File: src/rtl/walk_seq_detect.sv
// -----------------------------------------------------------------------------
// walk_seq_detect
//   Runtime detector for the descending walking-bit chain over an N-bit vector:
//   bit N-1 high, then bit N-2 high on the next valid sample, and so on down
//   to bit 0. A one-cycle match pulse is produced each time a chain completes,
//   and a saturating completion counter plus a sticky "seen" flag are kept.
//   Overlapping chains are tracked in parallel by the partial-match vector.
//
// Parameters
//   N      vector width (1..8)
//   CW     counter width (1..16)
//
// Ports
//   clk    in   rising-edge clock
//   rst    in   synchronous, active-high reset
//   vld    in   sample qualifier; vect is examined only when high
//   vect   in   N-bit vector from the upstream pass-through stage
//   clr    in   synchronous clear of count and seen (chain tracking unaffected)
//   match  out  one-cycle pulse: chain completed on the previous valid sample
//   count  out  completed chains, saturating at 2^CW-1
//   seen   out  sticky; set by the first match after reset or clr
// -----------------------------------------------------------------------------
module walk_seq_detect #(
  parameter int N  = 4,
  parameter int CW = 8
) (
  input  logic          clk,
  input  logic          rst,
  input  logic          vld,
  input  logic [N-1:0]  vect,
  input  logic          clr,
  output logic          match,
  output logic [CW-1:0] count,
  output logic          seen
);

  // Elaboration-time parameter checks.
  generate
    if (N < 1 || N > 8) begin : g_bad_n
      $error("Parameter N has an invalid value of %0d", N);
    end
    if (CW < 1 || CW > 16) begin : g_bad_cw
      $error("Parameter CW has an invalid value of %0d", CW);
    end
    if (N == 1) begin : g_single
      $info("single-bit chain");
    end
  endgenerate

  localparam logic [CW-1:0] CountMax = {CW{1'b1}};

  // p_q[k] = 1: vect[N-1]..vect[k] were high on successive valid samples,
  // ending at the most recent one. Several bits may be set at once.
  logic [N-1:0]  p_q, p_d;
  logic          match_q, match_d;
  logic [CW-1:0] count_q, count_d;
  logic          seen_q, seen_d;
  logic          done;

  // Chain completes when the final bit lands on top of a full prefix.
  generate
    if (N == 1) begin : g_done_one
      assign done = vect[0];
    end else begin : g_done_n
      assign done = p_q[1] & vect[0];
    end
  endgenerate

  always_comb begin
    // NOTE: every variable gets a default before any branch, so no path
    // through this block leaves a value unassigned and no latch is inferred.
    p_d     = p_q;
    match_d = 1'b0;
    count_d = count_q;
    seen_d  = seen_q;

    // Invalid cycles stall the chain: p holds, match drops.
    if (vld) begin
      p_d[N-1] = vect[N-1];
      for (int k = 0; k < N - 1; k++) begin
        p_d[k] = p_q[k+1] & vect[k];
      end
      match_d = done;
    end

    if (match_d) begin
      seen_d = 1'b1;
      if (count_q != CountMax) begin
        count_d = count_q + CW'(1);
      end
    end

    // clr wins over an increment in the same cycle but leaves p/match alone.
    if (clr) begin
      count_d = '0;
      seen_d  = 1'b0;
    end
  end

  always_ff @(posedge clk) begin
    // NOTE: state registers use non-blocking assignments so every flop
    // samples the pre-edge values, independent of statement order.
    if (rst) begin
      p_q     <= '0;
      match_q <= 1'b0;
      count_q <= '0;
      seen_q  <= 1'b0;
    end else begin
      p_q     <= p_d;
      match_q <= match_d;
      count_q <= count_d;
      seen_q  <= seen_d;
    end
  end

  assign match = match_q;
  assign count = count_q;
  assign seen  = seen_q;

endmodule

File: config.mk
export PLATFORM = asap7
export DESIGN_NAME = walk_seq_detect
export DESIGN_NICKNAME = d
export VERILOG_FILES = /design/src/rtl/walk_seq_detect.sv
export SDC_FILE = /design/constraint.sdc
export NUM_CORES = 1
export LEC_CHECK = 0
export BUFFER_PORTS_ARGS = -buffer_cell BUFx2_ASAP7_75t_R
export CORE_MARGIN = 2
export CORE_UTILIZATION = 33
export CORNER = BC
export CTS_CLUSTER_DIAMETER = 30
export CTS_CLUSTER_SIZE = 40
export DETAILED_ROUTE_END_ITERATION = 12
export HOLD_SLACK_MARGIN = 5.0
export SLEW_MARGIN = 20
export SYNTH_ARGS = -nofsm -noshare
export SYNTH_HDL_FRONTEND = slang
export SYNTH_SLANG_ARGS = --single-unit
File: constraint.sdc
# times in ps, capacitances in fF
create_clock -name clk -period 210 [get_ports clk]
set_clock_uncertainty 10 [all_clocks]
set_input_delay 10.5 -clock clk [delete_from_list [all_inputs] [get_ports clk]]
set_output_delay 10.5 -clock clk [all_outputs]
set_load 3 [all_outputs]
==> results of run 1 <==
power by group through the flow:
stage	clock network [mW]	registers (mW)	logic, mW
6_report	0.0558	0.0944	0.0140
5_1_grt	0.0602	0.0942	0.0148
4_1_cts	0.0566	0.0943	0.0135
3_5_place_dp	0	0.0978	0.00934
3_3_place_gp	0	0.0978	0.00941
2_1_floorplan	0	0.0978	0.00489
metrics by stage:
stage	instances	hold WS (ps)	utilization	setup slack, ps
2_1_floorplan	74	-3.10	-	31.5
3_3_place_gp	124	14.2	0.437	25.4
3_5_place_dp	124	14.3	0.437	24.3
4_1_cts	142	5.68	0.490	24.6
5_1_grt	143	10.7	0.493	19.0
6_report	143	9.94	0.493	23.9
cell type report:
| class | count | area [sq um] |
|---|---|---|
| Fill cell | 138 | 12.6 |
| Multi-Input combinational cell | 41 | 4.04 |
| Sequential cell | 13 | 3.79 |
| Timing Repair Buffer | 33 | 2.42 |
| Tap cell | 36 | 1.05 |
| Inverter | 16 | 0.700 |
| Clock buffer | 4 | 0.292 |
state kept, by name (all words and copies together) (netlist names):
| register | count |
|---|---|
| count | 8 |
| match | 1 |
| p_q | 3 |
| seen | 1 |
cell usage in the layout (no fill, tap or decap), drive strengths merged, types with 4 or more instances in the layout:
cell	Yosys	final
AND3	8	8
BUF	4	37
DFFHQN	13	13
INV	16	16
NOR2	5	5
OAI21	5	5
OR3	4	4
OR4	7	7
worst max-delay path by stage:
stage                         from       end  slack (ps)  cells past startpoint
after floorplan           count[0]  count[7]          32                      6
after global placement    count[1]  count[6]          25                      4
after detailed placement  count[1]  count[7]          24                      4
after CTS                 count[1]  count[6]          25                      4
after global routing      count[1]  count[6]          19                      4
final                     count[1]  count[6]          24                      4
layer usage:
metal,track usage,wire length (um),vias up
M1,-,-,305
M2,0.0547,65,339
M3,0.0491,78,25
M4,0.0173,17,14
M5,0.00902,7,0
M6,0,0,0
M7,0,0,-
cells by family after synthesis:
logic type,after synthesis,synth area share
buf+inv,20,0.127
flops,13,0.423
simple gates,30,0.311
compound gates,11,0.140
worst max-delay path, cell delays in order (launching register included):
cell,delay (ps)
DFFHQNx1,49
OR4x1,34
OR4x1,47
OR4x1,31
AND3x2,14
==> results.tsv, run 1 <==
stage	metric	value	unit
power	maximum vdd ir drop	4690	uV
synth	most frequent cell after synthesis	INVx1	
setup_path	Required @ worst endpoint	229	ps
drt	first-iteration detailed-routing DRC count	16	
power	Comb pwr share	0.085	
power	clock power share	0.340	
outcome	status	completed	
timing	final count of hold timing violations	0	
layout	post-route cell area	12.3	sq um
setup_path	CP startpoint kind	flip-flop	
setup_path	critical path endpoint category	flip-flop	
global_route	largest net degree at the start of global routing	9	
synth	area share of the largest cell type after synthesis	0.423	
setup_path	kind of critical path	reg -> reg	
drt	DR vias	683	
layout	Layout Nets	116	
placed_design	DP Wirelength	131	um
run	Max Cap Viol	0	
placed_design	GP Congestion	0.477	
min_path	worst min-delay path startpoint	clr	
synth	commonest cells in the netlist	16 x INVx1, 13 x DFFHQNx1, 7 x OR4x1, 6 x AND3x1	
floorplan	Die Y	9.21	um
cts	CTS Buffer Depth	2	
cts	CTS Buf Count	3	
synth	post-synthesis sequential area ratio	0.423	
cts	clk slew on worst S/H paths	17	ps
power	Internal	0.127	mW
synth	synthesis warning total	1	
floorplan	# IOs	18	
power	pwr/cell area	13300	nW/um^2
min_path	WHS Endpoint	count[3]	
drt	total wire length	169	um
global_route	Overall Global Routing Usage	0.0266	
setup_path	CP arrival	205	ps
min_path	Hold Path Class	in -> reg	
floorplan	die width	9.21	um
power	Seq pwr share	0.575	
drt	DR pass1 iterations	2	
timing	Worst-Margin Slew	55.0	ps
power	Switch Pwr	0.0371	mW
timing	Final setup violation count	0	
cts	H-tree levels	1	
drt	WL/cell	1.18	um
synth	Cells after Synth	74	
timing	Slew Viols, Final	0	
floorplan	core footprint	24.9	sq um
min_path	Hold Path Stages	5	
synth	Synth area leader	DFFHQNx1	
cts	PostCTS Resize Cnt	0	
synth	Synth Flop Type	DFFHQNx1	
setup_path	setup slack, reg-to-reg	24	ps
placed_design	number of port buffers	17	
power	Leak	7.04	nW
timing	RSZ-0062 raised after global routing	no	
cts	clock net sink count	13	
floorplan	row count	18	
timing	FMAX	5370	MHz
layout	share of post-route cells with drive strength above 1	0.421	
synth	Avg Cell Area, Syn	0.121	sq um
cts	CTS tree	done	
drt	Routed Antenna Nets	0	
setup_path	Register-to-Register Path Depth	4	
setup_path	RR Startpoint	count[1]	
setup_path	Critical R2R Capture	count[6]	
synth	flops & latches, synth	13	
synth	Post-Syn Nets	82	
cts	Root Buffer	BUFx2	
cts	Post-CTS Hold Fix Bufs	14	
cts	post-CTS setup buffers	0	
power	Switching Share	0.226	
timing	min cycle time layout	186	ps
drt	DRC viols	0	
timing	period utilization	0.886	
floorplan	Initial Utilization	0.360	
global_route	global-route wire length before repair	295	um
synth	ys async rst share	0	
drt	drt via density	4.78	
setup_path	critical path peak fanout	8	
global_route	GRT overflow	0	
timing	final setup TNS	0	ps
synth	Syn Std Cell Area	8.97	sq um
layout	ANT cells	0	
synth	synth top area cells	DFFHQNx1 42%, OR4x1 8.0%, INVx1 7.8%, OAI21x1 6.5%, AND3x1 5.9%	
synth	Distinct cells, synth	16	
cts	insertion delay to the later sink of the worst-skew pair	30	ps
floorplan	die footprint	84.9	sq um
placed_design	placed cell area	10.9	sq um
layout	synthesis-to-finish area growth	37.1	%
timing	Slew HR	0.828	
power	total power draw	0.164	mW
global_route	vias in the first global route	701	
No activity file was read; power rests on OpenSTA's default activity.
==> run 2, diff against run 1 <==
--- a/config.mk
+++ b/config.mk
@@ -6,13 +6,14 @@
 export NUM_CORES = 1
 export LEC_CHECK = 0
 export BUFFER_PORTS_ARGS = -buffer_cell BUFx2_ASAP7_75t_R
-export CORE_MARGIN = 2
-export CORE_UTILIZATION = 33
+export CORE_MARGIN = 1
+export CORE_UTILIZATION = 51
 export CORNER = BC
 export CTS_CLUSTER_DIAMETER = 30
 export CTS_CLUSTER_SIZE = 40
 export DETAILED_ROUTE_END_ITERATION = 12
 export HOLD_SLACK_MARGIN = 5.0
+export PLACE_DENSITY = 0.78
 export SLEW_MARGIN = 20
 export SYNTH_ARGS = -nofsm -noshare
 export SYNTH_HDL_FRONTEND = slang
==> results.tsv, run 2 (synthesized netlist as in run 1, its figures left out) <==
stage	metric	value	unit	change
outcome	status	completed		
cts	H-tree levels	1		unchanged
floorplan	die footprint	38.4	sq um	-55%
drt	total wire length	151	um	-11%
timing	final setup margin	25.2	ps	+1.33 ps
drt	DR pass1 iterations	2		unchanged
setup_path	setup slack, reg-to-reg	25	ps	about the same
cts	post-CTS setup buffers	0		unchanged
drt	drt via density	5.13		+7.5%
timing	Slew Viols, Final	0		unchanged
layout	Layout Nets	115		-0.86%
floorplan	Die Y	6.19	um	-33%
cts	clock net sink count	13		unchanged
drt	DR vias	698		+2.2%
setup_path	kind of critical path	reg -> reg		
global_route	GRT overflow	0		unchanged
timing	FMAX	5410	MHz	+0.72%
layout	most common cell after layout, fill and taps aside	BUFx2		
floorplan	# IOs	18		unchanged
setup_path	critical path peak fanout	8		unchanged
timing	Final setup violation count	0		unchanged
min_path	WHS Endpoint	p_q[3]		
setup_path	CP bufs+invs	0		unchanged
run	Max Cap Viol	0		unchanged
layout	synthesis-to-finish area growth	34.5	%	
drt	Routed Antenna Nets	0		unchanged
layout	share of post-route cells with drive strength above 1	0.415		-0.00547
layout	ANT cells	0		unchanged
cts	PostCTS Resize Cnt	0		unchanged
timing	hold slack	6.19	ps	-3.75 ps
placed_design	DP Wirelength	110	um	-16%
min_path	worst min-delay path startpoint	vld		
timing	Slew HR	0.827		-0.00107
setup_path	CP arrival	204	ps	about the same
global_route	largest net degree at the start of global routing	9		unchanged
placed_design	GP Congestion	0.489		+2.5%
cts	clk slew on worst S/H paths	18	ps	about the same
cts	CTS Buf Count	3		unchanged
layout	Util after Layout	0.716		+0.223
setup_path	Critical R2R Capture	count[6]		
floorplan	die width	6.19	um	-33%
layout	most frequent cells in the layout	34 x BUFx2, 16 x INVx1, 13 x DFFHQNx1		
drt	first-iteration detailed-routing DRC count	8		-8
placed_design	dpl ws	24.9	ps	+0.545 ps
power	Leak	7.09	nW	+0.71%
floorplan	core footprint	16.8	sq um	-32%
setup_path	critical path endpoint category	flip-flop		
timing	final setup TNS	0	ps	unchanged
layout	Largest register FFs	8		unchanged
power	maximum vdd ir drop	4190	uV	-11%
setup_path	RR Startpoint	count[2]		
global_route	Overall Global Routing Usage	0.0556		+0.0291
floorplan	row count	15		-3
global_route	vias in the first global route	632		-9.8%
timing	min cycle time layout	185	ps	-1.33 ps
setup_path	CP peak stage delay	48	ps	about the same
setup_path	kind of cell adding the most delay to the critical path	simple AND/OR/NAND/NOR gates		
setup_path	worst path cell trace	OR4x1, OR4x1, OR4x1, AND3x2		
setup_path	Worst Setup SP	count[2]		
cts	Post-CTS Hold Fix Bufs	13		-1
timing	period utilization	0.880		-0.00634
global_route	global-route wire length before repair	247	um	-16%
placed_design	number of port buffers	17		unchanged
cts	CTS Buffer Depth	2		unchanged
drt	DRC viols	0		unchanged
min_path	Hold Path Stages	3		-2
min_path	Hold Path Class	in -> reg		
setup_path	Register-to-Register Path Depth	4		unchanged
setup_path	Required @ worst endpoint	229	ps	about the same
timing	RSZ-0062 raised after global routing	no		
setup_path	CP startpoint kind	flip-flop		
power	pwr/cell area	13600	nW/um^2	+2.1%
setup_path	Most common cell on crit path	OR4x1		
drt	WL/cell	1.11	um	-6.1%
floorplan	Initial Utilization	0.532		+0.173
cts	Root Buffer	BUFx2		
timing	final count of hold timing violations	0		unchanged
timing	Worst-Margin Slew	55.3	ps	+0.342 ps
cts	CTS tree	done		
setup_path	crit path max-delay cell type	DFFHQNx1		
cts	insertion delay to the later sink of the worst-skew pair	31	ps	about the same
-- run 2: cell types whose count changed in the layout (fill, tap and decap cells not counted), sizes merged --
| cell | delta |
|---|---|
| BUF | -1 |
-- run 2: worst min-delay path: cells and delay by family --
family / cells / cell delay, ps
buf+inv: 2 / 25
compound gates: 1 / 23
-- run 2: layout make-up --
cell class,count,area (sq um)
clock buffers,4,0.292
fillers,91,4.78
inverters,16,0.700
multi-input cells,41,4.04
flip-flops and latches,13,3.79
well taps,30,0.875
repair buffers,32,2.36
-- run 2: worst max-delay path by stage --
| stage | end | cells after the start |
|---|---|---|
| floorplan | count[7] | 6 |
| global placement | count[7] | 4 |
| detailed placement | count[7] | 4 |
| CTS | count[6] | 4 |
| global route | count[6] | 4 |
| finish | count[6] | 4 |
-- run 2: through the flow --
stage / cells / total power [mW] / cell area, sq um
after detailed placement: 119 / 0.107 / 10.8
final: 136 / 0.164 / 12.1
after floorplan: 74 / 0.103 / 8.97
after CTS: 136 / 0.165 / 12.1
after global placement: 119 / 0.107 / 10.8
after global routing: 136 / 0.168 / 12.1
-- run 2: per-layer routing --
metal	routed length [um]	track usage
M2	57	0.109
M3	66	0.0928
M4	18	0.0386
M5	9	0.0396
M6	0	0
M7	0	0
-- run 2: power by group --
part / switching, mW / total [mW] / internal [mW]
combinational: 0.00587 / 0.0131 / 0.00724
clock: 0.0316 / 0.0569 / 0.0254
sequential: 0.000589 / 0.0943 / 0.0938
==> run 3, diff against run 2 <==
--- a/config.mk
+++ b/config.mk
@@ -5,15 +5,15 @@
 export SDC_FILE = /design/constraint.sdc
 export NUM_CORES = 1
 export LEC_CHECK = 0
+export ABC_AREA = 1
 export BUFFER_PORTS_ARGS = -buffer_cell BUFx2_ASAP7_75t_R
 export CORE_MARGIN = 1
-export CORE_UTILIZATION = 51
+export CORE_UTILIZATION = 35
 export CORNER = BC
 export CTS_CLUSTER_DIAMETER = 30
 export CTS_CLUSTER_SIZE = 40
 export DETAILED_ROUTE_END_ITERATION = 12
 export HOLD_SLACK_MARGIN = 5.0
-export PLACE_DENSITY = 0.78
 export SLEW_MARGIN = 20
 export SYNTH_ARGS = -nofsm -noshare
 export SYNTH_HDL_FRONTEND = slang
==> results.tsv, run 3 <==
stage	metric	value	unit	change
layout	Largest register FFs	8		unchanged
drt	total wire length	166	um	+9.9%
timing	min cycle time layout	162	ps	-23.2 ps
drt	DR pass1 iterations	2		unchanged
drt	drt via density	4.76		-7.3%
setup_path	critical path endpoint category	flip-flop		
setup_path	Required @ worst endpoint	221	ps	-9 ps
cts	CTS Buf Count	3		unchanged
cts	CTS tree	done		
drt	first-iteration detailed-routing DRC count	14		+6
timing	Final setup violation count	0		unchanged
synth	flops & latches, synth	13		unchanged
placed_design	GP Congestion	0.465		-4.9%
cts	insertion delay to the later sink of the worst-skew pair	31	ps	about the same
layout	Multi-input gate area	6.05	sq um	+50%
placed_design	DP Wirelength	137	um	+24%
synth	Synth Flop Type	DFFHQNx1		
synth	Cells after Synth	84		+14%
setup_path	Worst Setup SP	count[4]		
synth	post-synthesis sequential area ratio	0.354		-0.0685
setup_path	CP startpoint kind	flip-flop		
layout	most frequent cells in the layout	32 x BUFx2, 14 x INVx1, 13 x DFFHQNx1		
setup_path	Most common cell on crit path	AOI21x1		
cts	PostCTS Resize Cnt	0		unchanged
timing	period utilization	0.770		-0.110
synth	Post-Syn Nets	92		+12%
power	Leak	8.06	nW	+14%
layout	ANT cells	0		unchanged
synth	ys async rst share	0		unchanged
setup_path	CP peak stage delay	54	ps	+7 ps
global_route	Overall Global Routing Usage	0.0420		-0.0136
synth	commonest cells in the netlist	14 x INVx1, 13 x DFFHQNx1, 11 x NAND2x1, 8 x AOI21x1, 6 x NOR2x1		
global_route	vias in the first global route	799		+26%
placed_design	number of port buffers	17		unchanged
timing	Worst-Margin Slew	57.1	ps	+1.79 ps
setup_path	end point of the critical path	count[5]		
setup_path	critical path peak fanout	5		-3
floorplan	# IOs	18		unchanged
global_route	global-route wire length before repair	308	um	+25%
synth	area share of the largest cell type after synthesis	0.354		-0.0685
layout	most common cell after layout, fill and taps aside	BUFx2		
cts	Root Buffer	BUFx2		
drt	DR vias	742		+6.3%
synth	synthesis warning total	1		unchanged
setup_path	Register-to-Register Path Depth	6		+2
cts	clk slew on worst S/H paths	18	ps	about the same
layout	FF/Latch Area	3.79	sq um	unchanged
setup_path	Critical R2R Capture	count[5]		
synth	most frequent cell after synthesis	INVx1		
min_path	Hold Path Class	in -> reg		
run	Max Cap Viol	0		unchanged
layout	synthesis-to-finish area growth	32.7	%	
timing	Slew HR	0.822		-0.00560
floorplan	Die Y	7.53	um	+22%
setup_path	CP arrival	172	ps	-32 ps
power	maximum vdd ir drop	5760	uV	+38%
global_route	largest net degree at the start of global routing	8		-1
placed_design	placed cells	141		+18%
floorplan	die width	7.53	um	+22%
synth	Distinct cells, synth	20		+4
timing	final setup TNS	0	ps	unchanged
setup_path	worst path cell trace	NOR2x2, NAND2x2, INVx2, AOI21x1, OAI21x1, AOI21x1		
setup_path	kind of critical path	reg -> reg		
timing	FMAX	6190	MHz	+14%
layout	share of post-route cells with drive strength above 1	0.457		+0.0418
cts	post-CTS setup buffers	0		unchanged
layout	# fillers	174		+91%
setup_path	crit path max-delay cell type	DFFHQNx1		
drt	WL/cell	1.06	um	-4.2%
floorplan	core footprint	29.5	sq um	+75%
timing	RSZ-0062 raised after global routing	no		
setup_path	setup slack, reg-to-reg	48	ps	+23 ps
drt	DRC viols	0		unchanged
synth	Avg Cell Area, Syn	0.127	sq um	+5.1%
layout	Layout Nets	125		+8.7%
outcome	status	completed		
synth	synth top area cells	DFFHQNx1 35%, NAND2x1 9.0%, AOI21x1 8.7%, INVx1 5.7%, NOR2x2 5.4%		
synth	Syn Std Cell Area	10.7	sq um	+19%
cts	H-tree levels	1		unchanged
timing	Slew Viols, Final	0		unchanged
setup_path	RR Startpoint	count[4]		
power	pwr/cell area	12100	nW/um^2	-11%
timing	final count of hold timing violations	0		unchanged
cts	CTS Buffer Depth	2		unchanged
global_route	GRT overflow	0		unchanged
cts	clock net sink count	13		unchanged
floorplan	row count	20		+5
layout	Post-Layout Cell Count	156		+15%
floorplan	die footprint	56.7	sq um	+48%
floorplan	Initial Utilization	0.363		-0.169
synth	Synth area leader	DFFHQNx1		
drt	Routed Antenna Nets	0		unchanged
## run 3: changes by cell type after synthesis, sizes merged, moves of 4 or more
cell and delta:
AND3 -6, NAND2 +10, NOR2 +5, AO21 +4
OR4 -7, OR3 -4, BUF -4, AOI21 +5
XOR2 +4
## run 3: logic make-up after synthesis
group | count (synthesis) | share of synthesized area
and+or+nand+nor | 29 | 0.301
xor gates and xnor gates | 4 | 0.0613
buffers and inverters | 18 | 0.0804
AOI/OAI and AO/OA | 20 | 0.203
DFF | 13 | 0.354
## run 3: cell type report
class	count	share of cell area
Tap cell	40	0.0821
Timing Repair Buffer	28	0.144
Clock buffer	4	0.0205
Inverter	18	0.0606
Sequential cell	13	0.267
Multi-Input combinational cell	53	0.426
## run 3: metal layers
metal | global-route usage | part of all wire | wire length, um
M2 | 0.0907 | 0.41 | 68
M3 | 0.0770 | 0.46 | 76
M4 | 0.0158 | 0.054 | 9
M5 | 0.0242 | 0.072 | 12
M6 | 0 | 0 | 0
M7 | 0 | 0 | 0
## run 3: worst min path at each step
stage               slack (ps)  endpoint    start  cells past startpoint
floorplan                   -3     match      rst                      1
global placement            13     match      rst                      2
detailed placement          13     match      rst                      2
CTS                          5     match  vect[0]                      4
global route                 7     match  vect[0]                      4
finish                       7  count[6]      rst                      5
## run 3: timing repair
item	4_1_cts	5_1_grt
endpoints found under the hold margin	7	0
setup endpoints to repair	0	0
hold buffers	11	0
## run 3: critical path, delay by kind of cell (launching register included)
kind                   cells  cell delay [ps]
AOI/OAI and AO/OA          3               47
buffers and inverters      1                8
DFF                        1               54
and+or+nand+nor            2               32
## run 3: where the power goes
group          internal, mW  switching [mW]  leakage (nW)
registers            0.0947        0.000608          2.13
clock network        0.0253          0.0311         0.174
logic               0.00997         0.00980          5.75
## run 3: stage by stage
step	hold slack (ps)	setup slack [ps]	power (mW)	utilization	cell area [sq um]
after floorplan	-3.10	53.3	0.109	-	10.7
after global placement	12.7	46.1	0.114	0.445	13.1
after detailed placement	13.0	45.4	0.114	0.445	13.1
after CTS	5.41	48.2	0.173	0.482	14.2
after global routing	7.22	42.4	0.177	0.482	14.2
final	6.97	48.4	0.172	0.482	14.2
